Note: the PDK is modified. The flow below ran on IHP SG13G2 with a modified .lib file, in which the cells' delays, pin capacitances and power were randomly rescaled. The results are therefore not those of the original IHP SG13G2. The other PDK files (.lef, .gds, wire RC) are unchanged.

===== src/rtl/regwrite_arbiter_pkg.sv =====
// regwrite_pkg
// Shared types for the register-file write arbiter:
//   wb_req_t       one writeback request payload (bank, destination, data)
//   req_id_t       identity of the winning requester (REQ_NONE = no grant)
//   NUM_REQ        number of writeback requesters (ALU, MEM, UART)
//   is_zero_write  true for writes to integer register $zero, which are
//                  accepted but never reach the register file
package regwrite_pkg;

   localparam int NUM_REQ = 3;

   typedef struct packed {
      logic        AorF;
      logic [4:0]  rw;
      logic [31:0] data;
   } wb_req_t;

   typedef enum logic [1:0] {
      REQ_ALU  = 2'd0,
      REQ_MEM  = 2'd1,
      REQ_UART = 2'd2,
      REQ_NONE = 2'd3
   } req_id_t;

   function automatic logic is_zero_write(wb_req_t req);
      return (req.AorF == 1'b0) && (req.rw == 5'd0);
   endfunction

endpackage


===== src/rtl/regwrite_arbiter_if.sv =====
// regwrite_arbiter_if
// Bundles the three writeback request channels, their accept strobes, the
// registered register-file write and the per-requester starvation flags.
//   master : writeback sources / operand fetch side (drives requests)
//   slave  : the arbiter (drives readies, write port, starved)
// Optional macro REGWRITE_BYPASS_EN adds the fwd_* same-cycle forwarding
// signals.
interface regwrite_arbiter_if;

   logic        alu_valid;
   logic        alu_AorF;
   logic [4:0]  alu_rw;
   logic [31:0] alu_data;
   logic        alu_ready;

   logic        mem_valid;
   logic        mem_AorF;
   logic [4:0]  mem_rw;
   logic [31:0] mem_data;
   logic        mem_ready;

   logic        uart_valid;
   logic        uart_AorF;
   logic [4:0]  uart_rw;
   logic [31:0] uart_data;
   logic        uart_ready;

   logic        RegWrite_out;
   logic        AorF_out;
   logic [4:0]  rw_out;
   logic [31:0] write_data_out;
   logic [2:0]  starved;

`ifdef REGWRITE_BYPASS_EN
   logic        fwd_valid;
   logic        fwd_AorF;
   logic [4:0]  fwd_rw;
   logic [31:0] fwd_data;
`endif

   modport master (
      output alu_valid, alu_AorF, alu_rw, alu_data,
      output mem_valid, mem_AorF, mem_rw, mem_data,
      output uart_valid, uart_AorF, uart_rw, uart_data,
      input  alu_ready, mem_ready, uart_ready,
      input  RegWrite_out, AorF_out, rw_out, write_data_out, starved
`ifdef REGWRITE_BYPASS_EN
      , input fwd_valid, fwd_AorF, fwd_rw, fwd_data
`endif
   );

   modport slave (
      input  alu_valid, alu_AorF, alu_rw, alu_data,
      input  mem_valid, mem_AorF, mem_rw, mem_data,
      input  uart_valid, uart_AorF, uart_rw, uart_data,
      output alu_ready, mem_ready, uart_ready,
      output RegWrite_out, AorF_out, rw_out, write_data_out, starved
`ifdef REGWRITE_BYPASS_EN
      , output fwd_valid, fwd_AorF, fwd_rw, fwd_data
`endif
   );

endinterface


===== src/rtl/regwrite_arbiter_age_counter.sv =====
// regwrite_age_counter
// Counts consecutive cycles a requester has been waiting without a grant.
// Clears on grant or when the request is withdrawn, saturates at
// STARVE_LIMIT.
//   CLK, reset (sync, active-high), valid, granted -> age
module regwrite_age_counter #(
   parameter int STARVE_LIMIT = 4,
   parameter int AGE_W        = 4
) (
   input  logic             CLK,
   input  logic             reset,
   input  logic             valid,
   input  logic             granted,
   output logic [AGE_W-1:0] age
);

   always_ff @(posedge CLK) begin
      if (reset) begin
         age <= '0;
      end else if (!valid || granted) begin
         age <= '0;
      end else if (age != AGE_W'(STARVE_LIMIT)) begin
         age <= age + 1'b1;
      end
   end

endmodule


===== src/rtl/regwrite_arbiter.sv =====
// regwrite_arbiter
// Shares the operand-fetch register-file write port between the ALU/FPU,
// memory-load and UART-receive writeback paths. Fixed priority
// ALU > MEM > UART, except that a requester denied STARVE_LIMIT cycles in a
// row is promoted ahead of the others. The accepted write is registered and
// presented one cycle later; integer $zero writes are accepted but dropped.
// Ports:
//   CLK    clock
//   reset  synchronous, active-high
//   bus    regwrite_arbiter_if.slave (requests, readies, write port, starved)
// Optional macro REGWRITE_BYPASS_EN: drives bus.fwd_* with the winner's
// payload in the acceptance cycle for same-cycle forwarding.
module regwrite_arbiter
   import regwrite_pkg::*;
#(
   parameter int STARVE_LIMIT = 4,
   parameter int AGE_W        = 4
) (
   input  logic          CLK,
   input  logic          reset,
   regwrite_arbiter_if.slave bus
);

   logic [NUM_REQ-1:0] valid_vec;
   logic [NUM_REQ-1:0] promoted;
   logic [NUM_REQ-1:0] grant_vec;
   logic [AGE_W-1:0]   age [NUM_REQ];
   wb_req_t            req [NUM_REQ];
   req_id_t            winner;
   wb_req_t            win_req;
   logic               write_en;

   logic               reg_write_q;
   logic               aorf_q;
   logic [4:0]         rw_q;
   logic [31:0]        data_q;

   always_comb begin
      valid_vec = {bus.uart_valid, bus.mem_valid, bus.alu_valid};
      req[0]    = '{AorF: bus.alu_AorF,  rw: bus.alu_rw,  data: bus.alu_data};
      req[1]    = '{AorF: bus.mem_AorF,  rw: bus.mem_rw,  data: bus.mem_data};
      req[2]    = '{AorF: bus.uart_AorF, rw: bus.uart_rw, data: bus.uart_data};
      for (int i = 0; i < NUM_REQ; i++) begin
         promoted[i] = valid_vec[i] && (age[i] == AGE_W'(STARVE_LIMIT));
      end
   end

   // Promoted (starving) requesters pre-empt normal priority; within either
   // group the lowest index wins. Nothing wins while reset is held.
   always_comb begin
      winner = REQ_NONE;
      if (!reset) begin
         if (promoted[0])       winner = REQ_ALU;
         else if (promoted[1])  winner = REQ_MEM;
         else if (promoted[2])  winner = REQ_UART;
         else if (valid_vec[0]) winner = REQ_ALU;
         else if (valid_vec[1]) winner = REQ_MEM;
         else if (valid_vec[2]) winner = REQ_UART;
      end
   end

   always_comb begin
      grant_vec = '0;
      win_req   = '0;
      case (winner)
         REQ_ALU:  begin grant_vec[0] = 1'b1; win_req = req[0]; end
         REQ_MEM:  begin grant_vec[1] = 1'b1; win_req = req[1]; end
         REQ_UART: begin grant_vec[2] = 1'b1; win_req = req[2]; end
         default:  begin grant_vec = '0; win_req = '0; end
      endcase
      write_en = (winner != REQ_NONE) && !is_zero_write(win_req);
   end

   assign bus.alu_ready  = grant_vec[0];
   assign bus.mem_ready  = grant_vec[1];
   assign bus.uart_ready = grant_vec[2];

   for (genvar g = 0; g < NUM_REQ; g++) begin : g_age
      regwrite_age_counter #(
         .STARVE_LIMIT (STARVE_LIMIT),
         .AGE_W        (AGE_W)
      ) u_age (
         .CLK     (CLK),
         .reset   (reset),
         .valid   (valid_vec[g]),
         .granted (grant_vec[g]),
         .age     (age[g])
      );
      assign bus.starved[g] = (age[g] == AGE_W'(STARVE_LIMIT));
   end

   // Payload only loads on a real write so that the bank/destination/data
   // hold their previous value while RegWrite_out is low, including after a
   // discarded $zero write.
   always_ff @(posedge CLK) begin
      if (reset) begin
         reg_write_q <= 1'b0;
         aorf_q      <= 1'b0;
         rw_q        <= '0;
         data_q      <= '0;
      end else begin
         reg_write_q <= write_en;
         if (write_en) begin
            aorf_q <= win_req.AorF;
            rw_q   <= win_req.rw;
            data_q <= win_req.data;
         end
      end
   end

   assign bus.RegWrite_out   = reg_write_q;
   assign bus.AorF_out       = aorf_q;
   assign bus.rw_out         = rw_q;
   assign bus.write_data_out = data_q;

`ifdef REGWRITE_BYPASS_EN
   assign bus.fwd_valid = write_en;
   assign bus.fwd_AorF  = win_req.AorF;
   assign bus.fwd_rw    = win_req.rw;
   assign bus.fwd_data  = win_req.data;
`endif

endmodule


===== src/flat_wrapper.sv =====
// flat-port wrapper written by rule: the top's interface ports become plain ports
module regwrite_arbiter_flat import regwrite_pkg::*;
#(
   parameter int STARVE_LIMIT = 4,
   parameter int AGE_W        = 4
)
  (CLK, reset, bus_alu_valid, bus_alu_AorF, bus_alu_rw, bus_alu_data, bus_mem_valid, bus_mem_AorF, bus_mem_rw, bus_mem_data, bus_uart_valid, bus_uart_AorF, bus_uart_rw, bus_uart_data, bus_alu_ready, bus_mem_ready, bus_uart_ready, bus_RegWrite_out, bus_AorF_out, bus_rw_out, bus_write_data_out, bus_starved);
  regwrite_arbiter_if bus_i ();
  input  logic CLK;
  input  logic reset;
  input wire logic [$bits(bus_i.alu_valid)-1:0] bus_alu_valid;
  input wire logic [$bits(bus_i.alu_AorF)-1:0] bus_alu_AorF;
  input wire logic [$bits(bus_i.alu_rw)-1:0] bus_alu_rw;
  input wire logic [$bits(bus_i.alu_data)-1:0] bus_alu_data;
  input wire logic [$bits(bus_i.mem_valid)-1:0] bus_mem_valid;
  input wire logic [$bits(bus_i.mem_AorF)-1:0] bus_mem_AorF;
  input wire logic [$bits(bus_i.mem_rw)-1:0] bus_mem_rw;
  input wire logic [$bits(bus_i.mem_data)-1:0] bus_mem_data;
  input wire logic [$bits(bus_i.uart_valid)-1:0] bus_uart_valid;
  input wire logic [$bits(bus_i.uart_AorF)-1:0] bus_uart_AorF;
  input wire logic [$bits(bus_i.uart_rw)-1:0] bus_uart_rw;
  input wire logic [$bits(bus_i.uart_data)-1:0] bus_uart_data;
  output wire logic [$bits(bus_i.alu_ready)-1:0] bus_alu_ready;
  output wire logic [$bits(bus_i.mem_ready)-1:0] bus_mem_ready;
  output wire logic [$bits(bus_i.uart_ready)-1:0] bus_uart_ready;
  output wire logic [$bits(bus_i.RegWrite_out)-1:0] bus_RegWrite_out;
  output wire logic [$bits(bus_i.AorF_out)-1:0] bus_AorF_out;
  output wire logic [$bits(bus_i.rw_out)-1:0] bus_rw_out;
  output wire logic [$bits(bus_i.write_data_out)-1:0] bus_write_data_out;
  output wire logic [$bits(bus_i.starved)-1:0] bus_starved;
  assign bus_i.alu_valid = bus_alu_valid;
  assign bus_i.alu_AorF = bus_alu_AorF;
  assign bus_i.alu_rw = bus_alu_rw;
  assign bus_i.alu_data = bus_alu_data;
  assign bus_i.mem_valid = bus_mem_valid;
  assign bus_i.mem_AorF = bus_mem_AorF;
  assign bus_i.mem_rw = bus_mem_rw;
  assign bus_i.mem_data = bus_mem_data;
  assign bus_i.uart_valid = bus_uart_valid;
  assign bus_i.uart_AorF = bus_uart_AorF;
  assign bus_i.uart_rw = bus_uart_rw;
  assign bus_i.uart_data = bus_uart_data;
  assign bus_alu_ready = bus_i.alu_ready;
  assign bus_mem_ready = bus_i.mem_ready;
  assign bus_uart_ready = bus_i.uart_ready;
  assign bus_RegWrite_out = bus_i.RegWrite_out;
  assign bus_AorF_out = bus_i.AorF_out;
  assign bus_rw_out = bus_i.rw_out;
  assign bus_write_data_out = bus_i.write_data_out;
  assign bus_starved = bus_i.starved;
  regwrite_arbiter #(.STARVE_LIMIT(STARVE_LIMIT), .AGE_W(AGE_W)) u_core (.CLK(CLK), .reset(reset), .bus(bus_i));
endmodule

===== config.mk =====
export PLATFORM = ihp-sg13g2
export DESIGN_NAME = regwrite_arbiter_flat
export DESIGN_NICKNAME = d
export VERILOG_FILES = /design/src/rtl/regwrite_arbiter_pkg.sv /design/src/rtl/regwrite_arbiter_if.sv /design/src/rtl/regwrite_arbiter_age_counter.sv /design/src/rtl/regwrite_arbiter.sv /design/src/flat_wrapper.sv
export SDC_FILE = /design/constraint.sdc
export NUM_CORES = 1
export LEC_CHECK = 0
export BUFFER_PORTS_ARGS = -buffer_cell sg13g2_buf_4
export CELL_PAD_IN_SITES_DETAIL_PLACEMENT = 2
export CELL_PAD_IN_SITES_GLOBAL_PLACEMENT = 2
export CORE_MARGIN = 24
export CORE_UTILIZATION = 28
export CTS_BUF_LIST = sg13g2_buf_4 sg13g2_buf_8
export DETAILED_ROUTE_END_ITERATION = 10
export LIB_FILES = /design/modified/sg13g2_stdcell_typ_1p20V_25C.lib
export PLACE_DENSITY = 0.86
export SLEW_MARGIN = 30
export SYNTH_ARGS = -nofsm -noshare
export SYNTH_HDL_FRONTEND = slang
export SYNTH_HIERARCHICAL = 1
export SYNTH_SLANG_ARGS = --single-unit

===== constraint.sdc =====
create_clock -name CLK -period 1.35 [get_ports CLK]
set_input_delay 0.2025 -clock CLK [delete_from_list [all_inputs] [get_ports CLK]]
set_output_delay 0.2025 -clock CLK [all_outputs]
set_load 0.01 [all_outputs]

===== ihp-sg13g2_excerpts/config.mk =====
# Excerpt of ihp-sg13g2/config.mk
# A value set with ?= is a default, which the design's own settings replace.
export DONT_USE_CELLS += \
sg13g2_lgcp_1 \
sg13g2_sighold \
sg13g2_slgcp_1 \
sg13g2_dfrbp_2
export IO_PLACER_V ?= Metal2
export IO_PLACER_H ?= Metal3
export CORE_MARGIN ?= 17.5
export PLACE_DENSITY ?= 0.65
export MIN_ROUTING_LAYER    ?= Metal2
export MAX_ROUTING_LAYER    ?= Metal5

===== ihp-sg13g2_excerpts/tech.lef =====
# Excerpt of ihp-sg13g2/lef/sg13g2_tech.lef
LAYER Metal2
  TYPE ROUTING ;
  DIRECTION VERTICAL ;
  PITCH 0.48 ;
  WIDTH 0.20 ;
END Metal2
LAYER Metal3
  TYPE ROUTING ;
  DIRECTION HORIZONTAL ;
  PITCH 0.42 ;
  WIDTH 0.20 ;
END Metal3
LAYER Metal4
  TYPE ROUTING ;
  DIRECTION VERTICAL ;
  PITCH 0.48 ;
  WIDTH 0.20 ;
END Metal4
LAYER Metal5
  TYPE ROUTING ;
  DIRECTION HORIZONTAL ;
  PITCH 0.42 ;
  WIDTH 0.20 ;
END Metal5
# Excerpt of ihp-sg13g2/lef/sg13g2_stdcell.lef
SITE CoreSite
  CLASS CORE ;
  SIZE 0.48 BY 3.78 ;
END CoreSite

===== ihp-sg13g2_excerpts/setRC.tcl =====
# Excerpt of ihp-sg13g2/setRC.tcl
# kohm/um and pF/um, for estimates until the routed wires are extracted.
set_layer_rc -layer Metal2 -resistance 2.53519E-03 -capacitance 1.69121E-04
set_layer_rc -layer Metal3 -resistance 1.54329E-03 -capacitance 1.82832E-04
set_layer_rc -layer Metal4 -resistance 6.31424E-04 -capacitance 1.66454E-04
set_layer_rc -layer Metal5 -resistance 6.84051E-04 -capacitance 8.57431E-05
set_wire_rc -signal -resistance 2.07259E-03 -capacitance 1.73072E-04
set_wire_rc -clock -resistance 2.48603E-03 -capacitance 1.44812E-04

===== ihp-sg13g2_excerpts/modified/cells.lib =====
/* modified .lib: these are not the original PDK's values */
/* An excerpt, not the whole library; the values are the modified ones that the flow read. Cells:
   for some kinds of gate, the type with the most total area after synthesis (run 1). Some cells of
   the worst setup path after synthesis (run 1) are included. Some of that path's arcs have their
   delay table, with only the index points near the path's slews and loads. Of an arc's conditions,
   only those that set its delay on the path are kept. Further tables are examples, with their first
   few index points only. Other cells, attributes and tables are omitted. */
/* /design/modified/sg13g2_stdcell_typ_1p20V_25C.lib (modified) */
library (sg13g2_stdcell_typ_1p20V_25C) {
  delay_model : table_lookup;
  capacitive_load_unit (1,pf);
  leakage_power_unit : "1pW";
  time_unit : "1ns";
  voltage_unit : "1V";
  input_threshold_pct_fall : 50;
  input_threshold_pct_rise : 50;
  nom_voltage : 1.2;
  output_threshold_pct_fall : 50;
  output_threshold_pct_rise : 50;
  slew_lower_threshold_pct_fall : 20;
  slew_lower_threshold_pct_rise : 20;
  slew_upper_threshold_pct_fall : 80;
  slew_upper_threshold_pct_rise : 80;
  power_lut_template (POWER_7x7ds1) {
    variable_1 : input_transition_time;
    variable_2 : total_output_net_capacitance;
  }
  lu_table_template (TIMING_DELAY_7x7ds1) {
    variable_1 : input_net_transition;
    variable_2 : total_output_net_capacitance;
  }
  power_lut_template (passive_POWER_7x1ds1) {
    variable_1 : input_transition_time;
  }
  cell (sg13g2_a221oi_1) {
    area : 14.5152;
    cell_leakage_power : 189.427;
    pin (Y) {
      direction : "output";
      function : "!((A1*A2)+(B1*B2)+C1)";
      timing () {
        related_pin : "A1";
        timing_sense : negative_unate;
        timing_type : combinational;
        when : "(A2 * B1 * !B2 * !C1)";
        cell_rise (TIMING_DELAY_7x7ds1) {
          index_1 ("0.0186, 0.0966");
          index_2 ("0.001, 0.0234, 0.039");
          values ( \
            "0.0651419, 0.187483, 0.271402", \
            "0.0824336, 0.206058, 0.290185" \
          );
        }
      }
      internal_power () {
        related_pin : "C1";
        rise_power (POWER_7x7ds1) {
          index_1 ("0.0186, 0.0966");
          index_2 ("0.001, 0.0234, 0.039");
          values ( \
            "0.00276967, 0.00300189, 0.00300267", \
            "0.00266319, 0.00282428, 0.00284999" \
          );
        }
      }
    }
    pin (A1) {
      direction : "input";
      capacitance : 0.00332254;
      rise_capacitance : 0.0032942;
      fall_capacitance : 0.00335087;
    }
    pin (A2) {
      direction : "input";
      capacitance : 0.00336277;
      rise_capacitance : 0.00341685;
      fall_capacitance : 0.00330869;
    }
    pin (B1) {
      direction : "input";
      capacitance : 0.00327547;
      rise_capacitance : 0.00326616;
      fall_capacitance : 0.00328479;
    }
    pin (B2) {
      direction : "input";
      capacitance : 0.00338306;
      rise_capacitance : 0.00345548;
      fall_capacitance : 0.00331065;
    }
    pin (C1) {
      direction : "input";
      capacitance : 0.00319861;
      rise_capacitance : 0.00328537;
      fall_capacitance : 0.00311184;
    }
  }
  cell (sg13g2_and3_1) {
    area : 12.7008;
    pin (X) {
      direction : "output";
      function : "(A*B*C)";
      timing () {
        related_pin : "B";
        timing_sense : positive_unate;
        timing_type : combinational;
        cell_rise (TIMING_DELAY_7x7ds1) {
          index_1 ("0.0186, 0.0966");
          index_2 ("0.001, 0.0234");
          values ( \
            "0.0971227, 0.171081", \
            "0.127185, 0.20185" \
          );
        }
      }
    }
    pin (A) {
      direction : "input";
      capacitance : 0.00251036;
      rise_capacitance : 0.00250331;
      fall_capacitance : 0.0025174;
    }
    pin (B) {
      direction : "input";
      capacitance : 0.00248927;
      rise_capacitance : 0.00253096;
      fall_capacitance : 0.00244757;
    }
    pin (C) {
      direction : "input";
      capacitance : 0.00249726;
      rise_capacitance : 0.00255084;
      fall_capacitance : 0.00244367;
    }
  }
  cell (sg13g2_and4_1) {
    area : 14.5152;
    cell_leakage_power : 145.833;
    pin (X) {
      direction : "output";
      function : "(A*B*C*D)";
    }
    pin (A) {
      direction : "input";
      capacitance : 0.00234607;
      rise_capacitance : 0.00233284;
      fall_capacitance : 0.00235931;
    }
    pin (B) {
      direction : "input";
      capacitance : 0.00247083;
      rise_capacitance : 0.00250496;
      fall_capacitance : 0.0024367;
    }
    pin (C) {
      direction : "input";
      capacitance : 0.00246628;
      rise_capacitance : 0.00250962;
      fall_capacitance : 0.00242294;
    }
    pin (D) {
      direction : "input";
      capacitance : 0.00247416;
      rise_capacitance : 0.00252685;
      fall_capacitance : 0.00242146;
    }
  }
  cell (sg13g2_buf_1) {
    area : 7.2576;
    cell_leakage_power : 209.602;
    pin (X) {
      direction : "output";
      function : "A";
    }
    pin (A) {
      direction : "input";
      capacitance : 0.0026029;
      rise_capacitance : 0.00263664;
      fall_capacitance : 0.00256916;
    }
  }
  cell (sg13g2_buf_4) {
    area : 14.5152;
    pin (X) {
      direction : "output";
      function : "A";
      timing () {
        related_pin : "A";
        timing_sense : positive_unate;
        timing_type : combinational;
        cell_rise (TIMING_DELAY_7x7ds1) {
          index_1 ("0.0186, 0.0966, 0.174");
          index_2 ("0.001, 0.0936, 0.156");
          values ( \
            "0.047478, 0.0981362, 0.127631", \
            "0.0754165, 0.126867, 0.156208", \
            "0.0951862, 0.148294, 0.177522" \
          );
        }
      }
    }
    pin (A) {
      direction : "input";
      capacitance : 0.00425747;
      rise_capacitance : 0.00443808;
      fall_capacitance : 0.00407688;
    }
  }
  cell (sg13g2_dfrbpq_1) {
    area : 48.9888;
    cell_leakage_power : 525.831;
    pin (Q) {
      direction : "output";
      function : "IQ";
      timing () {
        related_pin : "CLK";
        timing_sense : non_unate;
        timing_type : rising_edge;
        cell_fall (TIMING_DELAY_7x7ds1) {
          index_1 ("0.0186, 0.0966, 0.174");
          index_2 ("0.0234, 0.039");
          values ( \
            "0.188206, 0.219358", \
            "0.222168, 0.253443", \
            "0.244896, 0.276137" \
          );
        }
      }
    }
    pin (CLK) {
      direction : "input";
      capacitance : 0.00282507;
      rise_capacitance : 0.00302874;
      fall_capacitance : 0.00258746;
      internal_power () {
        rise_power (passive_POWER_7x1ds1) {
          index_1 ("0.0186, 0.0966");
          values ( \
            "0.00983165, 0.00948784" \
          );
        }
      }
    }
    pin (D) {
      direction : "input";
      capacitance : 0.00144801;
      rise_capacitance : 0.00143772;
      fall_capacitance : 0.00145831;
    }
    pin (RESET_B) {
      direction : "input";
      capacitance : 0.00518839;
      rise_capacitance : 0.00519852;
      fall_capacitance : 0.00517995;
    }
    ff (IQ,IQN) {
      clear : "RESET_B'";
      clocked_on : "CLK";
      next_state : "D";
    }
  }
  cell (sg13g2_inv_1) {
    area : 5.4432;
    cell_leakage_power : 59.223;
    pin (Y) {
      direction : "output";
      function : "!(A)";
      timing () {
        related_pin : "A";
        timing_sense : negative_unate;
        timing_type : combinational;
        cell_rise (TIMING_DELAY_7x7ds1) {
          index_1 ("0.0186, 0.0966, 0.174");
          index_2 ("0.001, 0.0234, 0.039");
          values ( \
            "0.0123388, 0.0509381, 0.0768822", \
            "0.0239, 0.0764274, 0.103405", \
            "0.0296756, 0.096618, 0.126742" \
          );
        }
      }
    }
    pin (A) {
      direction : "input";
      capacitance : 0.00295347;
      rise_capacitance : 0.00300678;
      fall_capacitance : 0.00290018;
    }
  }
  cell (sg13g2_mux2_1) {
    area : 18.144;
    cell_leakage_power : 369.509;
    pin (X) {
      direction : "output";
      function : "(!S*A0)+(S*A1)";
      timing () {
        related_pin : "S";
        timing_sense : negative_unate;
        timing_type : combinational;
        when : "(A0 * !A1)";
        cell_fall (TIMING_DELAY_7x7ds1) {
          index_1 ("0.0186, 0.0966, 0.174");
          index_2 ("0.001, 0.0234");
          values ( \
            "0.144151, 0.212871", \
            "0.178872, 0.247517", \
            "0.200997, 0.269519" \
          );
        }
      }
      internal_power () {
        related_pin : "S";
        rise_power (POWER_7x7ds1) {
          index_1 ("0.0186, 0.0966, 0.174");
          index_2 ("0.001, 0.0234, 0.039");
          values ( \
            "0.00635374, 0.00662016, 0.00663941", \
            "0.0062898, 0.00654271, 0.00658359", \
            "0.00626796, 0.00647131, 0.00651443" \
          );
        }
      }
    }
    pin (A0) {
      direction : "input";
      capacitance : 0.00333666;
      rise_capacitance : 0.00338761;
      fall_capacitance : 0.0032857;
    }
    pin (A1) {
      direction : "input";
      capacitance : 0.00346153;
      rise_capacitance : 0.00351228;
      fall_capacitance : 0.00341078;
    }
    pin (S) {
      direction : "input";
      capacitance : 0.00606037;
      rise_capacitance : 0.00611591;
      fall_capacitance : 0.00600484;
    }
  }
  cell (sg13g2_nand2b_1) {
    area : 9.072;
    cell_leakage_power : 243.088;
    pin (Y) {
      direction : "output";
      function : "!(!A_N*B)";
    }
    pin (A_N) {
      direction : "input";
      capacitance : 0.00201796;
      rise_capacitance : 0.00204489;
      fall_capacitance : 0.00199103;
    }
    pin (B) {
      direction : "input";
      capacitance : 0.00272283;
      rise_capacitance : 0.00282934;
      fall_capacitance : 0.00261634;
    }
  }
  cell (sg13g2_nand3b_1) {
    area : 12.7008;
    pin (Y) {
      direction : "output";
      function : "!(!A_N*B*C)";
      timing () {
        related_pin : "A_N";
        timing_sense : positive_unate;
        timing_type : combinational;
        cell_rise (TIMING_DELAY_7x7ds1) {
          index_1 ("0.174, 0.3294");
          index_2 ("0.001, 0.0234");
          values ( \
            "0.0756123, 0.120922", \
            "0.0964661, 0.14286" \
          );
        }
      }
    }
    pin (A_N) {
      direction : "input";
      capacitance : 0.0020003;
      rise_capacitance : 0.00202727;
      fall_capacitance : 0.00197333;
    }
    pin (B) {
      direction : "input";
      capacitance : 0.00267578;
      rise_capacitance : 0.00277091;
      fall_capacitance : 0.00258064;
    }
    pin (C) {
      direction : "input";
      capacitance : 0.00269086;
      rise_capacitance : 0.00280004;
      fall_capacitance : 0.00258168;
    }
  }
  cell (sg13g2_nor3_1) {
    area : 9.072;
    cell_leakage_power : 133.118;
    pin (Y) {
      direction : "output";
      function : "!(A+B+C)";
    }
    pin (A) {
      direction : "input";
      capacitance : 0.00397449;
      rise_capacitance : 0.00392057;
      fall_capacitance : 0.0040284;
    }
    pin (B) {
      direction : "input";
      capacitance : 0.00398938;
      rise_capacitance : 0.0039767;
      fall_capacitance : 0.00400208;
    }
    pin (C) {
      direction : "input";
      capacitance : 0.00382636;
      rise_capacitance : 0.00392856;
      fall_capacitance : 0.00372417;
    }
  }
  cell (sg13g2_nor4_2) {
    area : 21.7728;
    pin (Y) {
      direction : "output";
      function : "!(A+B+C+D)";
      timing () {
        related_pin : "C";
        timing_sense : negative_unate;
        timing_type : combinational;
        cell_rise (TIMING_DELAY_7x7ds1) {
          index_1 ("0.0186, 0.0966");
          index_2 ("0.001, 0.0468");
          values ( \
            "0.0905747, 0.362841", \
            "0.114013, 0.388703" \
          );
        }
      }
    }
    pin (A) {
      direction : "input";
      capacitance : 0.00760172;
      rise_capacitance : 0.0075139;
      fall_capacitance : 0.00768953;
    }
    pin (B) {
      direction : "input";
      capacitance : 0.00754665;
      rise_capacitance : 0.00752375;
      fall_capacitance : 0.00756954;
    }
    pin (C) {
      direction : "input";
      capacitance : 0.00748712;
      rise_capacitance : 0.0075242;
      fall_capacitance : 0.00745004;
    }
    pin (D) {
      direction : "input";
      capacitance : 0.00730484;
      rise_capacitance : 0.00754866;
      fall_capacitance : 0.00706102;
    }
  }
  cell (sg13g2_o21ai_1) {
    area : 9.072;
    cell_leakage_power : 234.284;
    pin (Y) {
      direction : "output";
      function : "!((A1+A2)*B1)";
      timing () {
        related_pin : "A1";
        timing_sense : negative_unate;
        timing_type : combinational;
        cell_rise (TIMING_DELAY_7x7ds1) {
          index_1 ("0.0186, 0.0966");
          index_2 ("0.001, 0.0234, 0.039");
          values ( \
            "0.0387681, 0.129704, 0.191971", \
            "0.055302, 0.148499, 0.21093" \
          );
        }
      }
    }
    pin (A1) {
      direction : "input";
      capacitance : 0.0032704;
      rise_capacitance : 0.00336025;
      fall_capacitance : 0.00318055;
    }
    pin (A2) {
      direction : "input";
      capacitance : 0.00324038;
      rise_capacitance : 0.00342171;
      fall_capacitance : 0.00305905;
    }
    pin (B1) {
      direction : "input";
      capacitance : 0.00311334;
      rise_capacitance : 0.00320063;
      fall_capacitance : 0.00302605;
    }
  }
  cell (sg13g2_or3_1) {
    area : 12.7008;
    cell_leakage_power : 235.311;
    pin (X) {
      direction : "output";
      function : "(A+B+C)";
      timing () {
        related_pin : "A";
        timing_sense : positive_unate;
        timing_type : combinational;
        cell_rise (TIMING_DELAY_7x7ds1) {
          index_1 ("0.0186, 0.0966");
          index_2 ("0.001, 0.0234, 0.039");
          values ( \
            "0.0619741, 0.126909, 0.168871", \
            "0.101224, 0.166538, 0.208461" \
          );
        }
      }
    }
    pin (A) {
      direction : "input";
      capacitance : 0.00329467;
      rise_capacitance : 0.00330811;
      fall_capacitance : 0.00328125;
    }
    pin (B) {
      direction : "input";
      capacitance : 0.00321009;
      rise_capacitance : 0.00325676;
      fall_capacitance : 0.00316342;
    }
    pin (C) {
      direction : "input";
      capacitance : 0.00305191;
      rise_capacitance : 0.00317423;
      fall_capacitance : 0.00292961;
    }
  }
  cell (sg13g2_tiehi) {
    area : 7.2576;
    cell_leakage_power : 62.7114;
    pin (L_HI) {
      direction : "output";
      function : "1";
    }
  }
  cell (sg13g2_xnor2_1) {
    area : 14.5152;
    cell_leakage_power : 190.872;
    pin (Y) {
      direction : "output";
      function : "!(A^B)";
      timing () {
        related_pin : "A";
        timing_sense : non_unate;
        timing_type : combinational;
        cell_rise (TIMING_DELAY_7x7ds1) {
          index_1 ("0.0186, 0.0966, 0.174");
          index_2 ("0.001, 0.0234");
          values ( \
            "0.0478686, 0.164045", \
            "0.0721053, 0.192353", \
            "0.0871615, 0.216803" \
          );
        }
      }
    }
    pin (A) {
      direction : "input";
      capacitance : 0.00742076;
      rise_capacitance : 0.00746457;
      fall_capacitance : 0.00737695;
    }
    pin (B) {
      direction : "input";
      capacitance : 0.00671657;
      rise_capacitance : 0.00674469;
      fall_capacitance : 0.00668845;
    }
  }
}

(results with the modified .lib)
### After elaboration in Yosys (flattened, before gate mapping)

Index checks and enable logic that the tools add are counted.

* bits of input ports: 119
* output and inout bits: 45
* register bits after elaboration: 51

* equality and inequality tests: 9
* reduce and logical (&&, ||, !) cells: 17
* add/subtract/negate cells: 3
* muxes and demuxes: 11
* bitwise operators: 1

Operators with widths (number)
* $pmux 38 s3: 1
* $add 4x1->4 const B: 3
* $eq 4x3->1 const B: 3
* $mux 2: 6
* $ne 4x3->1 const B: 3
* $reduce_or 2->1: 3
* $logic_and 1x1->1: 5
* $logic_not 5->1: 1
* $logic_not 1->1: 4
* $mux 1: 4
* $logic_or 1x1->1: 3
* $eq 2x1->1 const B: 1
* $eq 2x2->1 const B: 1
* $logic_not 2->1: 1
* $ne 2x2->1 const B: 1
* $not 1->1: 1

### Depth between registers and ports, before layout

Gate-level depths: netlist (run 1).

* depth after elaboration: 13
* mapped depth: 13
* depth with buffers taken out: 9

### Cells and area by module

The synthesis (run 1) kept the hierarchy.

Modules (own cells, without submodules)
* regwrite_arbiter: sequential area each 1910.6 um^2, times used 1, area an instance 4819.7 um^2, cells each 287
* regwrite_age_counter: sequential area each 196.0 um^2, times used 3, area an instance 350.2 um^2, cells each 18

### Least setup slack after synthesis (run 1)

Ideal clock, no wire load.

* path type: reg2reg
* start point: register u_core.g_age[0].u_age.age[0]
* end point: register u_core.data_q[3], in the netlist u_core/bus.write_data_out[3]
* period minus slack after synthesis: 1.502 ns
* data arrival time: 1.388 ns
* buffers on the path: 4
* stages on the path, launching flop included: 12
* slack: -0.152 ns
* data required time: 1.236 ns
* library setup time: 0.114 ns
* cells stage by stage: dfrbpq_1 -> nor4_2 -> nand3b_1 -> and3_1 -> buf_4 -> buf_8 -> mux2_1 -> nor4_2 -> nand4_1 -> buf_4 -> buf_8 -> a221oi_1

* longest elaborated chain between the ends: 10
* elaborated cells on any way between the ends: 14
* classes of those cells: eq/ne: 4; mux: 3; bitwise: 1; reduce/logical: 6

RTL lines
* start, declared: RTL line regwrite_arbiter_age_counter.sv:14 `output logic [AGE_W-1:0] age`
* start signal, assigned: RTL line regwrite_arbiter_age_counter.sv:23 `age <= age + 1'b1;`
* $eq 4x3->1 *
* named net bus_starved[0]: RTL line flat_wrapper.sv:30 `output wire logic [$bits(bus_i.starved)-1:0] bus_starved;`
* $logic_and 1x1->1 *: RTL line regwrite_arbiter.sv:44 `promoted[i] = valid_vec[i] && (age[i] == AGE_W'(STARVE_LIMIT));`
* $mux 2 *: RTL line regwrite_arbiter.sv:53 `if (promoted[0]) winner = REQ_ALU;`
* $mux 2 *: RTL line regwrite_arbiter.sv:52 `if (!reset) begin`
* $eq 2x2->1, or another cell as far along: RTL line regwrite_arbiter.sv:65 `case (winner)`
* $pmux 38 s3: RTL line regwrite_arbiter.sv:65
* $logic_not 5->1 or $not 1->1 (tied branches): RTL line regwrite_arbiter_pkg.sv:26 `return (req.AorF == 1'b0) && (req.rw == 5'd0);`
* $logic_and 1x1->1: RTL line regwrite_arbiter_pkg.sv:26
* $logic_not 1->1: RTL line regwrite_arbiter.sv:71 `write_en = (winner != REQ_NONE) && !is_zero_write(win_req);`
* $logic_and 1x1->1: RTL line regwrite_arbiter.sv:71
* end signal, assigned: RTL line regwrite_arbiter.sv:106 `data_q <= win_req.data;`
* end, declared: RTL line regwrite_arbiter.sv:36 `logic [31:0] data_q;`

The timed path passes the listed nets; every way through them passes the cells marked *.
A chain may end at the register's enable or synchronous reset.

### Worst setup path in the final report (run 1)

* start point: register u_core.g_age[1].u_age.age[3]
* end point: register u_core.data_q[19], in the netlist u_core/bus.write_data_out[19]

* longest elaborated chain between the ends: 11
* elaborated cells on any way between the ends: 15
* classes of those cells: eq/ne: 4; mux: 4; bitwise: 1; reduce/logical: 6

RTL lines
* start, declared: RTL line regwrite_arbiter_age_counter.sv:14
* start signal, assigned: RTL line regwrite_arbiter_age_counter.sv:23
* $eq 4x3->1 *: RTL line regwrite_arbiter.sv:44
* $logic_and 1x1->1 *: RTL line regwrite_arbiter.sv:44
* $mux 2 *: RTL line regwrite_arbiter.sv:54 `else if (promoted[1]) winner = REQ_MEM;`
* $mux 2 *: RTL line regwrite_arbiter.sv:53
* $mux 2 *: RTL line regwrite_arbiter.sv:52
* $eq 2x2->1, or another cell as far along: RTL line regwrite_arbiter.sv:65
* $pmux 38 s3: RTL line regwrite_arbiter.sv:65
* $logic_not 5->1 or $not 1->1 (tied branches): RTL line regwrite_arbiter_pkg.sv:26
* $logic_and 1x1->1: RTL line regwrite_arbiter_pkg.sv:26
* $logic_not 1->1: RTL line regwrite_arbiter.sv:71
* $logic_and 1x1->1: RTL line regwrite_arbiter.sv:71

Mark *: on every way between the ends. The rest lies on a longest branch, timed or not.

### Use of the excerpt's cells after synthesis (run 1)

Cells by type
* dfrbpq_1: number 51, area of all instances 2498.4 um^2
* mux2_1: number 36, area of all instances 653.2 um^2
* a221oi_1: number 35, area of all instances 508.0 um^2
* nor3_1: number 45, area of all instances 408.2 um^2
* buf_1: number 23, area of all instances 166.9 um^2
* inv_1: number 19, area of all instances 103.4 um^2
* xnor2_1: number 6, area of all instances 87.1 um^2
* nor4_2: number 3, area of all instances 65.3 um^2
* nand2b_1: number 5, area of all instances 45.4 um^2
* or3_1: number 3, area of all instances 38.1 um^2
* o21ai_1: number 4, area of all instances 36.3 um^2
* and4_1: number 2, area of all instances 29.0 um^2
* buf_4: number 2, area of all instances 29.0 um^2
* tiehi: number 4, area of all instances 29.0 um^2
* and3_1: number 2, area of all instances 25.4 um^2
* nand3b_1: number 1, area of all instances 12.7 um^2
* types not in the excerpt (17): number 100, area of all instances 1134.6 um^2
* total: number 341, area of all instances 5870.2 um^2

### Worst setup path after synthesis (run 1), arc by arc

Ideal clock, no wire load.

* path type: reg2reg
* launch clock arrival: 0.0000 ns

Arcs
* dfrbpq_1: pins CLK to Q, edge in and out rise to fall, input transition 0.0000 ns, fanout 5, output load 0.0271 pF, arc delay 0.1875 ns, output arrival 0.1875 ns
* nor4_2: pins B to Y, edge in and out fall to rise, input transition 0.0807 ns, fanout 4, output load 0.0189 pF, arc delay 0.2321 ns, output arrival 0.4196 ns
* nand3b_1: pins A_N to Y, edge in and out rise to rise, input transition 0.2185 ns, fanout 4, output load 0.0104 pF, arc delay 0.1006 ns, output arrival 0.5203 ns
* and3_1: pins B to X, edge in and out rise to rise, input transition 0.0429 ns, fanout 1, output load 0.0044 pF, arc delay 0.1179 ns, output arrival 0.6381 ns
* buf_4: pins A to X, edge in and out rise to rise, input transition 0.0371 ns, fanout 4, output load 0.0284 pF, arc delay 0.0691 ns, output arrival 0.7073 ns
* buf_8: pins A to X, edge in and out rise to rise, input transition 0.0306 ns, fanout 10, output load 0.0353 pF, arc delay 0.0504 ns, output arrival 0.7576 ns
* mux2_1: pins S to X, edge in and out rise to fall, input transition 0.0211 ns, fanout 2, output load 0.0115 pF, arc delay 0.1775 ns, output arrival 0.9351 ns
* nor4_2: pins C to Y, edge in and out fall to rise, input transition 0.0618 ns, fanout 4, output load 0.0107 pF, arc delay 0.1617 ns, output arrival 1.0967 ns
* nand4_1: pins A to Y, edge in and out rise to fall, input transition 0.1524 ns, fanout 1, output load 0.0041 pF, arc delay 0.0853 ns, output arrival 1.1820 ns
* buf_4: pins A to X, edge in and out fall to fall, input transition 0.0706 ns, fanout 10, output load 0.0525 pF, arc delay 0.0827 ns, output arrival 1.2648 ns
* buf_8: pins A to X, edge in and out fall to fall, input transition 0.0368 ns, fanout 10, output load 0.0335 pF, arc delay 0.0558 ns, output arrival 1.3205 ns
* a221oi_1: pins A1 to Y, edge in and out fall to rise, input transition 0.0192 ns, fanout 1, output load 0.0014 pF, arc delay 0.0677 ns, output arrival 1.3882 ns

* data arrival time: 1.3882 ns
* data required time: 1.2360 ns
* slack: -0.1522 ns

(results with the modified .lib)
==> results.md, run 1 <==
- The run finished, with violations left.
- The final reports fail on negative setup slack.
- In the routed layout, each cell is associated on average with a via count of 5.63.
- The number of max-fanout violations in the final report is 0.
- The final number of setup-violating endpoints is 40.
- The effective utilization at floorplan is 29.1%.
- The via count of the first global-routing pass came to 4069.
- The post-route clock period utilization is 120%.
- The die outline width is 193 um.
- STA puts the critical path data required time at 1350 ps.
- In this run, the number of DRC markers left after iteration 0 of detailed routing was 169.
- Clock-pin slew was measured on the worst setup and hold paths at 30 ps.
- The tool flagged a number of max-cap violations equal to 0.
- The remaining design rule violation count is 0.
- The shortest clock period the worst path allows after layout is 1620 ps.
- The launching element type of the critical path is a register.
- The I/O pin count is 164.
- The commonest cells after synthesis are 51 x dfrbpq_1, 45 x nor3_1, 36 x mux2_1.
- In this run the biggest area consumer among cell types represents 42.6% of the synthesized area.
- Counting flops and latches in the post-synthesis netlist gives 51.
- In the final layout, the share of cells above drive strength 1 is 39.4%.
- The start-to-end type of the worst setup path is register to register.
- The number of CTS-inserted buffers is 9.
- The count of TritonRoute iterations in the first routing pass is 6.
- At the pin with the least slew margin, the transition time is 190 ps.
- In this run, post-CTS hold repair placed 0 buffers.
- Summed over all failing endpoints, the final setup total negative slack is -9000 ps.
- Timing would allow up to 0.619 GHz.
- In the global route stage, Metal2 resource usage came out at 21.6%.
- The final count of hold timing violations came to 0.
- Fill cells in the final layout number 1313.
- Relative to the synthesized area, the layout overhead comes to 67.7%.
- The worst path arrival time is 1610 ps.
- The maximum clock skew at final layout is 5.42 ps.
- The tree is rooted in a buf_8.
- Counting every instance in the synthesized netlist gives 341.
- The Metal3 track demand over resource in global routing is 11.8%.
- Global routing consumed, over all layers together, 8.08% of the routing resources.
- Counting along the longest clock path gives a buffer depth of 2.
- The floorplan step defined a die boundary enclosing 37200 sq um.
- The repair_antennas step left the layout with diodes totalling 0.
- IR analysis of the VDD net gives a maximum drop of 0.0148 V.
- The well tap count is 0.
- The routability congestion estimate is 0.584.
- The insertion delay to the later sink of the worst-skew pair is 120 ps.
- The initial antenna violation count is 0.
- Ranked by total cell area, the synthesized netlist is headed by dfrbpq_1 43%, mux2_1 11%, a221oi_1 8.7%, nor3_1 7.0%, a22oi_1 5.9%.
- For this block, the routed nets add up to 23.0 mm of wire.
- The first-pass GRT wire length is 33.2 mm.
- The TritonCTS clock tree is built.
- The average cell area after synthesis is 17.2 sq um.
- The worst hold path belongs to the class input pin to register.
- Measured against its own limit, the worst slew margin works out to 92.4%.
- In this run the number of H-tree levels came out at 3.
- Once routing completed, OpenROAD measured the worst setup slack at -266 ps.
- The most numerous cell in the Yosys netlist is dfrbpq_1.
- The number of buffers inserted by port buffering is 163.
- In this run, distinct cell masters in the synthesized netlist total 33.
- Yosys printed 7 warnings.
- Among all flip-flop cells after synthesis, the most frequent one is dfrbpq_1.
- The slack of the worst reg-to-reg path is -270 ps.
- Entering global routing, the biggest net connects 9 pins.
- The power density of the placed cells is 395 nW/um^2.
- The total count of max-transition violations in the final report is 0.
- In this run the worst path has a maximum fanout of 5.
- Setup repair after global routing could not meet its margin everywhere.
- The sum of net half-perimeters after detailed placement is 19.1 mm.
- In this run the static leakage power is 852 nW.
- The detail route stage leaves a number of antenna-violating nets equal to 0.
- The sequential cell area fraction in the yosys report is 42.6%.
- The cell area that synthesis handed to floorplanning was 5870 sq um.
- The type of element capturing the critical path is a register.
- The pre-CTS setup slack is -207 ps.
- The core outline area is 20200 sq um.
- The global routing stage identified its most utilized layer as Metal2.
- The mean routed wirelength per cell is 35.0 um.
- The total via count after detailed routing is 3703.
- The biggest area consumer among synthesized cells is dfrbpq_1.
- In the final design database the tool counted 772 nets.
- Global routing finished with a remaining overflow of 0.
- The CTS sink count is 51.
- Global routing used 0% of the available Metal4 tracks.
- In this run the core area contains 37 standard-cell rows.
- From bottom edge to top edge, the die measures 193 um.
==> power by group <==
part / internal (mW) / total (mW) / switching (mW)
clock: 0.350 / 0.787 / 0.436
combinational: 0.477 / 1.03 / 0.553
sequential: 2.00 / 2.07 / 0.0699
==> routing by layer <==
layer,vias up,wire [um]
Metal1,1912,-
Metal2,1733,13100
Metal3,58,9530
Metal4,0,419
Metal5,-,0
==> metrics by stage <==
stage | instances | hold slack [ps] | util, % | power, mW | instance area (sq um)
final | 658 | 246 | 48.7 | 3.89 | 9850
after global routing | 658 | 244 | 48.7 | 4.08 | 9850
after CTS | 652 | 232 | 47.6 | 3.86 | 9610
after floorplan | 388 | 246 | - | 2.51 | 6220
after detailed placement | 622 | 244 | 45.4 | 3.03 | 9170
after global placement | 622 | 241 | 45.4 | 2.98 | 9170
==> cell usage in the layout (no fill, tap or decap), types with 2 or more instances in the layout <==
master      n
nor2_2      2
xnor2_1     6
a221oi_1   35
nand2_1     4
nor2b_2     3
o21ai_1     4
buf_8      21
buf_1      75
a22oi_1    32
dfrbpq_2    2
nand2b_2    3
or3_1       3
inv_1      26
and4_1      2
or2_1       3
dfrbpq_1   49
mux2_1     34
buf_2      26
nand3_1     4
nor4_1      2
and3_1      2
mux2_2      2
nor2_1     13
nor3_1     35
nor4_2      6
nor3_2     16
xor2_1      3
a21oi_1     4
tiehi      51
nand4_1     4
nand2b_1    5
buf_4     174
==> repair_timing <==
item,4_1_cts,5_1_grt
endpoints found under the setup margin,42,43
cloned,0,0
hold endpoints to repair,0,0
gates resized for setup,15,31
setup buffers,16,9
pin swaps,10,18
==> critical path: stages, from the launching register on <==
cell,delay [ps]
dfrbpq_1,160
or2_1,120
or3_1,170
buf_1,60
a21o_1,70
and3_1,100
buf_8,60
mux2_2,160
nor4_2,140
buf_2,80
nand4_1,100
buf_1,70
buf_4,60
buf_8,50
a221oi_1,90
==> flip-flops by register name, indices dropped and copies added (netlist names) <==
signal and cells:
u_core/bus.rw_out 5, u_core/bus.RegWrite_out 1, u_core/bus.write_data_out 32, u_core/g_age.u_age/age 12
u_core/bus.AorF_out 1
==> final timing paths <==
check	cells after the start	from	end
setup reg to reg	14	u_core/g_age[1].u_age/age[3]	u_core/bus.write_data_out[19]
hold reg to reg	2	u_core/bus.rw_out[0]	u_core/bus.rw_out[0]
setup / recovery	14	u_core/g_age[1].u_age/age[3]	u_core/bus.write_data_out[19]
hold / removal	3	bus_mem_data[13]	u_core/bus.write_data_out[13]
==> cell families after synthesis <==
kind of cell,Yosys count,synth area share [%]
and+or+nand+nor,110,19.1
AOI/OAI and AO/OA,77,16.2
buffers and inverters,54,8.35
DFF,51,42.6
muxes,36,11.1
xor gates and xnor gates,9,2.23
other,4,0.495
==> layout make-up <==
| class | instances | area (sq um) | share of cell area (%) |
|---|---|---|---|
| multi-input cells | 232 | 2980 | 30.3 |
| flip-flops and latches | 51 | 2500 | 25.4 |
| clock inverters | 7 | 38.1 | 0.387 |
| inverters | 20 | 111 | 1.12 |
| tie cells | 51 | 370 | 3.76 |
| clock buffers | 9 | 212 | 2.16 |
| repair buffers | 288 | 3630 | 36.9 |
Power figures use the tool's default switching activity.
==> run 2, diff against run 1 <==
ABC_AREA = 1   (was not set)
CORE_UTILIZATION = 26   (was 28)
MAX_ROUTING_LAYER = Metal4   (was not set)
PLACE_DENSITY = 0.85   (was 0.86)
(results with the modified .lib)
==> run 2 against run 1 <==
  * The flow now finishes without violations
  * Wire length down 6.0%
  * Sequential share of layout area up 2.0 points
  * Clock skew down 2.7 ps
  * Via count up 1.8%
  * Critical endpoint is now u_core/bus.write_data_out[12]
==> results.md, run 2 <==
- The flow ran to the end, and the final reports show no timing, DRC or antenna violations.
- The smallest hold slack is 226 ps (-19.7 ps).
- The transition time at the pin with the least slew margin was 167 ps (-23.0 ps).
- The power density of the placed cells is 367 nW/um^2 (-7.0%).
- The area of all sequential standard cells is 2510 sq um (+0.51%).
- By area the synthesized netlist is led by dfrbpq_1 41%, nand2_1 16%, nand3_1 10%, nand4_1 7.2%, a21oi_1 7.1%.
- The highest ir drop seen on vdd is 0.00873 V (-41%).
- STA classifies the critical path startpoint as a register.
- The maximum clock skew at final layout came to 2.70 ps (-2.72 ps).
- The first-pass GRT wire length was 32.3 mm (-2.8%).
- The overall track demand over capacity in global routing is 9.78% (+1.7 points).
- The final number of setup-violating endpoints is 0 (-100%).
- The class of the tightest hold or removal check is input pin to register.
- The fraction of final layout cells sized beyond drive strength 1 was 33.7% (-5.7 points).
- In the layout the commonest cells are 169 x buf_4, 133 x nand2_1, 69 x nand3_1, 51 x tiehi, 49 x inv_1.
- The netlist area before placement came to 6160 sq um (+4.9%).
- The sum of Metal3 wire segment lengths after detailed routing is 9.25 mm (-2.9%).
- The mean routed wirelength per cell is 30.1 um (-14%).
- The synthesis-to-finish area growth is 49.2%.
- The average cell area after synthesis is 13.0 sq um (-24%).
- In the synthesized netlist the dominant register cell turns out to be dfrbpq_1.
- TritonCTS built the clock tree.
- The insertion delay to the later sink of the worst-skew pair is 120 ps (about the same).
- In this run the clock root is driven by a buf_8.
- The sum of net half-perimeters after detailed placement came to 18.7 mm (-2.3%).
- The core outline area is 23200 sq um (+15%).
- The count of maximum capacitance violations was 0 (unchanged).
- The CTS sink count is 51 (unchanged).
- The total routed wirelength is 21.6 mm (-6.0%).
- The largest driver fanout on the critical path is 8 (+3).
- The sum of overflow across all layers after global routing is 0 (unchanged).
- The worst path arrival time is 1220 ps (-390 ps).
- The number of hold buffers added after cts is 0 (unchanged).
- The clock slew at the register clock pins of the worst setup and hold paths is 20 ps (about the same).
- The Metal4 wire length is 136 um (-68%).
- The number of nets in the final layout is 835 (+8.2%).
- The critical path required time is 1360 ps (about the same).
- The distinct cell type count after synthesis is 17 (-48%).
- The count of synthesis-stage warnings from yosys is 7 (unchanged).
- The antenna violation net count after detailed routing is 0 (unchanged).
- The maximum number of pins on one net before global-route repair is 9 (unchanged).
- The shortest clock period the worst path allows after layout is 1220 ps (-399 ps).
- The total negative setup slack is 0 ps (+9000 ps).
- The via count of the first global-routing pass is 4283 (+5.3%).
- The level count of the clock H-tree is 3 (unchanged).
- The total of flip-flops plus latches after synthesis is 51 (unchanged).
- The I/O pin count is 164 (unchanged).
- The sequential cell area fraction in the yosys report is 40.6% (-2.0 points).
- The initial antenna violation count is 0 (unchanged).
- The worst-case headroom to the max-slew limit is 93.3% (+0.92 points).
- The final count of hold timing violations is 0 (unchanged).
- The post-route clock period utilization is 90.2% (-30 points).
- The number of antenna cells inserted was 0 (unchanged).
- The routability congestion estimate was 0.734 (+26%).
- The share of the synthesized area in the top cell type is 40.6% (-2.0 points).
- The leakage power is 1070 nW (+26%).
- The remaining design rule violation count was 0 (unchanged).
- The worst setup path is of the register to register kind.
- The fraction of the core area covered by cells at the end of the flow was 39.6% (-9.2 points).
- The total count of max-transition violations in the final report is 0 (unchanged).
- The number of vias per cell after detailed routing came to 5.24 (-6.8%).
- The height of the die is 202 um (+4.7%).
- The well tap count came to 0 (unchanged).
- The maximum buffer depth of the clock tree is 2 (unchanged).
- The fill cell instance count of the final layout is 1633 (+24%).
- The top achievable clock speed is 0.822 GHz (+33%).
- The most numerous cell in the Yosys netlist is nand2_1.
- The number of CTS-inserted buffers is 9 (unchanged).
- The biggest area consumer among synthesized cells is dfrbpq_1.
- The die outline width is 202 um (+4.7%).
- The multi-input gate area in the final layout is 2890 sq um (-3.1%).
- The type of element capturing the critical path is a register.
- The effective utilization at floorplan is 26.5% (-2.5 points).
- The row count is 40 (+8.1%).
- The wire length on Metal2 was 12.2 mm (-6.4%).
- The count of TritonRoute iterations in the first routing pass is 4 (-2).
- Ranked by instance count, the synthesized netlist is headed by 133 x nand2_1, 69 x nand3_1, 51 x dfrbpq_1.
- The number of max-fanout violations in the final report is 0 (unchanged).
- The total via count after detailed routing is 3770 (+1.8%).
- The number of buffers inserted by port buffering is 163 (unchanged).
- The number of standard cells after synthesis is 472 (+38%).
- The area of the die is 40800 sq um (+9.7%).
- The library cell used most frequently in the layout, excluding fill and tap cells, is buf_4.
- The flip-flop count of the largest register, all copies and words added came to 32 (unchanged).
- The count of routing violations after the opening detailed-route iteration is 225 (+33%).
[run 2: routing by layer]
metal,share of wire (%),up-vias,GRT usage [%]
Metal3,43,31,10.7
Metal2,57,1710,18.4
Metal5,0,-,-
Metal1,-,2029,-
Metal4,0.63,0,0
[run 2: cell families after synthesis]
logic type | share of synthesized area (%)
AND/OR/NAND/NOR | 39.5
buffers and inverters | 12.1
flip-flops | 40.6
AO/OA/AOI/OAI | 7.31
other | 0.471
[run 2: timing repair]
item,in CTS,in global routing
setup buffers,0,7
gates resized for setup,0,25
endpoints found under the setup margin,0,42
[run 2: where the power goes]
part           switching (mW)  total, mW  internal, mW
registers              0.0400       1.97          1.93
logic                   0.389      0.650         0.261
clock network           0.407      0.755         0.347
total                   0.836       3.37          2.54
[run 2: path summary, 6_finish.rpt]
kind	from	endpoint	slack, ps	cells past startpoint
hold / removal	bus_uart_valid	u_core/g_age[2].u_age/age[3]	230	3
setup / recovery	u_core/g_age[1].u_age/age[0]	u_core/bus.write_data_out[12]	130	18
setup reg to reg	u_core/g_age[1].u_age/age[0]	u_core/bus.write_data_out[12]	130	18
hold reg to reg	u_core/bus.rw_out[4]	u_core/bus.rw_out[4]	250	2
[run 2: cell type report]
| type | instances | share of cell area [%] |
|---|---|---|
| Multi-Input combinational cell | 329 | 31.4 |
| Timing Repair Buffer | 217 | 30.9 |
| Sequential cell | 51 | 27.4 |
| Tie cell | 51 | 4.03 |
| Inverter | 57 | 3.67 |
| Clock buffer | 9 | 2.31 |
| Clock inverter | 5 | 0.296 |
[run 2: per-stage QoR]
step                worst slack (ps)  instances  instance area, sq um  total power [mW]
floorplan                        376        519                  6500              2.29
global route                   -20.8        719                  9190              3.55
CTS                             8.45        712                  9070              3.39
global placement                 118        698                  8830              2.58
finish                           133        719                  9190              3.37
detailed placement              47.5        698                  8830              2.61
[run 2: worst max-delay path, cell delays in order, from the launching register on]
cell	delay [ps]
dfrbpq_2	180
inv_1	20
nand2_1	30
inv_1	20
nand3_1	60
inv_1	30
nand2_1	70
nand3_1	50
inv_2	40
buf_2	70
nand3_1	30
nand3_1	50
inv_1	30
nand2_1	50
inv_2	50
buf_2	80
buf_2	90
nand4_1	100
a21oi_1	60
==> run 3, diff against run 2 <==
CORE_UTILIZATION = 27   (was 26)
PLACE_DENSITY = 0.86   (was 0.85)
SYNTH_HIERARCHICAL = not set   (was 1)
(results with the modified .lib)
==> run 3 against run 2 <==
  * Global-route usage is 0.29 points higher
  * Cell count shrank 3.8%
  * Area after synthesis up 1.5%
  * Utilization rose by 1.2 points
  * Clock-buffer cell count stayed put
  * Critical path depth down 2
  * Via count is 2.7% lower
  * Flip-flop and latch count is the same
==> results.md, run 3 <==
- The total via count after detailed routing came to 3669 (-2.7%).
- The total routed wirelength is 21.6 mm (-0.19%).
- The start-to-end type of the worst setup path is register to register.
- The predominant post-synthesis flop cell is dfrbpq_1.
- STA classifies the critical path endpoint as a register.
- The most numerous cell in the Yosys netlist is nand2_1.
- The count of synthesis-stage warnings from yosys came to 1 (-6).
- The worst setup path is launched from a register.
- The top achievable clock speed is 0.813 GHz (-1.1%).
- The number of nets in the final layout is 808 (-3.2%).
- The critical path required time is 1360 ps (about the same).
- The maximum buffer depth of the clock tree is 2 (unchanged).
- The buffer type at the clock tree root is buf_8.
- The cell at the slowest stage of the critical path is dfrbpq_1.
- Setup repair after global routing could not meet its margin everywhere.
- The library cells used most frequently in the layout, excluding fill and tap cells, are 165 x buf_4, 117 x nand2_1, 67 x nand3_1, 51 x dfrbpq_1, 51 x tiehi.
- The distinct cell type count after synthesis is 20 (+3).
- The final count of hold timing violations is 0 (unchanged).
- The CTS sink count is 51 (unchanged).
- The height of the die was 200 um (-0.85%).
- The number of CTS-inserted buffers is 9 (unchanged).
- The sum of overflow across all layers after global routing is 0 (unchanged).
- The pre-CTS setup slack is 87.5 ps (+39.9 ps).
- The mean routed wirelength per cell was 31.2 um (+3.7%).
- The count of routing violations after the opening detailed-route iteration was 148 (-34%).
- The post-layout total power came to 3.38 mW (+0.17%).
- The average cell area after synthesis is 13.9 sq um (+6.7%).
- The synthesis-to-finish area growth is 46.2%.
- The number of vias per cell after detailed routing came to 5.30 (+1.1%).
- The number of antenna cells inserted is 0 (unchanged).
- The final number of setup-violating endpoints is 0 (unchanged).
- The die outline width is 200 um (-0.85%).
- Leaving out fill and tap cells, the most frequent cell in the layout is buf_4.
- The clock slew at the register clock pins of the worst setup and hold paths was 20 ps (about the same).
- The sum of net half-perimeters after detailed placement is 18.8 mm (+0.37%).
- The Metal4 wire length is 104 um (-24%).
- The share of the synthesized area in the top cell type was 40.0% (-0.61 points).
- The slack of the critical path was 119 ps (-13.3 ps).
- The netlist area before placement was 6250 sq um (+1.5%).
- The first-pass GRT wire length is 32.1 mm (-0.76%).
- The maximum number of pins on one net before global-route repair is 9 (unchanged).
- By area the synthesized netlist is led by dfrbpq_1 40%, nand2_1 14%, nand3_1 9.7%, nand4_1 7.3%, a21oi_2 7.0%.
- The total count of max-transition violations in the final report is 0 (unchanged).
- The run finished with clean final reports.
- The number of standard cells in the final layout excluding fillers is 692 (-3.8%).
- The fill cell instance count of the final layout is 1586 (-2.9%).
- The count of maximum capacitance violations is 0 (unchanged).
- The effective utilization at floorplan is 27.9% (+1.4 points).
- The row count is 39 (-2.5%).
- Counting instances in the post-synthesis netlist gives the leading cell types as 117 x nand2_1, 67 x nand3_1, 51 x dfrbpq_1.
- The core outline area was 22400 sq um (-3.4%).
- The flip-flop count of the largest register, all copies and words added is 32 (unchanged).
- The number of max-fanout violations in the final report was 0 (unchanged).
- The worst-case headroom to the max-slew limit is 89.1% (-4.3 points).
- The I/O pin count is 164 (unchanged).
- The maximum clock skew at final layout is 2.50 ps (-0.199 ps).
- The number of standard cells after synthesis is 449 (-4.9%).
- The delay of the slowest cell on the worst path is 180 ps (about the same).
- The transition time at the pin with the least slew margin came to 274 ps (+107 ps).
- The area of the die is 40100 sq um (-1.7%).
- The shortest clock period the worst path allows after layout is 1230 ps (+13.3 ps).
- The total of flip-flops plus latches after synthesis is 51 (unchanged).
- The class of the tightest hold or removal check is input pin to register.
- The fraction of the core area covered by cells at the end of the flow is 40.8% (+1.2 points).
- The antenna violation net count after detailed routing is 0 (unchanged).
- The critical path goes through inv_2, nand2_2, inv_2, nand3_1, nand2_2, o21ai_1, buf_1, nand3_1, nand3_1, inv_1, nand2_2, inv_2, buf_1, buf_1, nand4_1, a21oi_2.
- The via count of the first global-routing pass is 4260 (-0.54%).
- The fraction of final layout cells sized beyond drive strength 1 came to 38.2% (+4.5 points).
- The power density of the placed cells is 370 nW/um^2 (+0.67%).
- The largest driver fanout on the critical path is 8 (unchanged).
- The highest ir drop seen on vdd came to 0.00806 V (-7.7%).
- The worst path arrival time came to 1240 ps (+20 ps).
- The level count of the clock H-tree is 3 (unchanged).
- The post-route clock period utilization came to 91.1% (+0.99 points).
- The sequential cell area fraction in the yosys report is 40.0% (-0.61 points).
- The well tap count is 0 (unchanged).
- The smallest hold slack is 250 ps (+23.3 ps).
- The overall track demand over capacity in global routing is 10.1% (+0.29 points).
- The remaining design rule violation count is 0 (unchanged).
- The initial antenna violation count was 0 (unchanged).
- The count of TritonRoute iterations in the first routing pass is 4 (unchanged).
- The cell area after placement came to 8880 sq um (+0.55%).
- The number of buffers inserted by port buffering is 163 (unchanged).
- The cell total after placement came to 676 (-3.2%).
- The wire length on Metal2 is 12.5 mm (+2.5%).
- The insertion delay to the later sink of the worst-skew pair is 120 ps (about the same).
- The total negative setup slack came to 0 ps (unchanged).
- The routability congestion estimate was 0.750 (+2.2%).
- The TritonCTS clock tree is built.
- The sum of Metal3 wire segment lengths after detailed routing is 8.93 mm (-3.4%).
- The leakage power is 1020 nW (-5.0%).
- The final instance area is 9140 sq um (-0.49%).
- The biggest area consumer among synthesized cells is dfrbpq_1.
-- run 3: cell count changes in the layout (fill, tap and decap cells not counted), sizes merged --
cell | previous run | this run
a21oi | 49 | 41
xnor2 | 0 | 3
nand3b | 3 | 0
nor2 | 1 | 0
nand4 | 41 | 42
nand2 | 161 | 156
o21ai | 0 | 1
nor3 | 0 | 2
nand2b | 5 | 3
inv | 62 | 55
nand3 | 69 | 67
buf | 226 | 220
-- run 3: power by group --
part	switching [mW]	internal [mW]
registers	0.0376	1.92
logic	0.398	0.255
clock network	0.417	0.347
total	0.853	2.53
-- run 3: worst max-delay path: cells and delay by family, from the launching register on --
family,cells,cell delay (ps)
compound gates,2,140
flops,1,180
simple gates,7,410
buf+inv,7,400
-- run 3: cell families after synthesis --
family	after synthesis	share of synthesized area (%)
AND/OR/NAND/NOR	270	38.1
XOR/XNOR	3	0.696
AO/OA/AOI/OAI	42	8.71
buffers and inverters	82	12.4
other	1	0.116
flip-flops	51	40.0
-- run 3: final cells by class --
class	count	area (sq um)	share of cell area, %
timing repair buffer	211	2760	30.2
clock buffer	9	212	2.32
clock inverter	5	27.2	0.298
sequential	51	2500	27.3
multi-input combinational	315	2970	32.5
inverter	50	303	3.31
tie	51	370	4.05
-- run 3: routing by layer --
| metal | track usage [%] | share of wire, % |
|---|---|---|
| Metal5 | - | 0 |
| Metal4 | 0 | 0.48 |
| Metal3 | 10.8 | 41 |
| Metal2 | 19.1 | 58 |
-- run 3: timing repair --
action,in CTS,in global routing
setup buffers,0,2
endpoints found under the setup margin,0,20
gates resized for setup,0,5
hold buffers,0,0
-- run 3: final timing paths --
path / from / endpoint / slack (ps) / depth (start not counted)
max: u_core.g_age[2].u_age.age[0] / u_core.bus.write_data_out[0] / 120 / 16
max reg2reg: u_core.g_age[2].u_age.age[0] / u_core.bus.write_data_out[0] / 120 / 16
min: bus_uart_valid / u_core.g_age[2].u_age.age[2] / 250 / 5
min reg2reg: u_core.bus.rw_out[1] / u_core.bus.rw_out[1] / 250 / 2
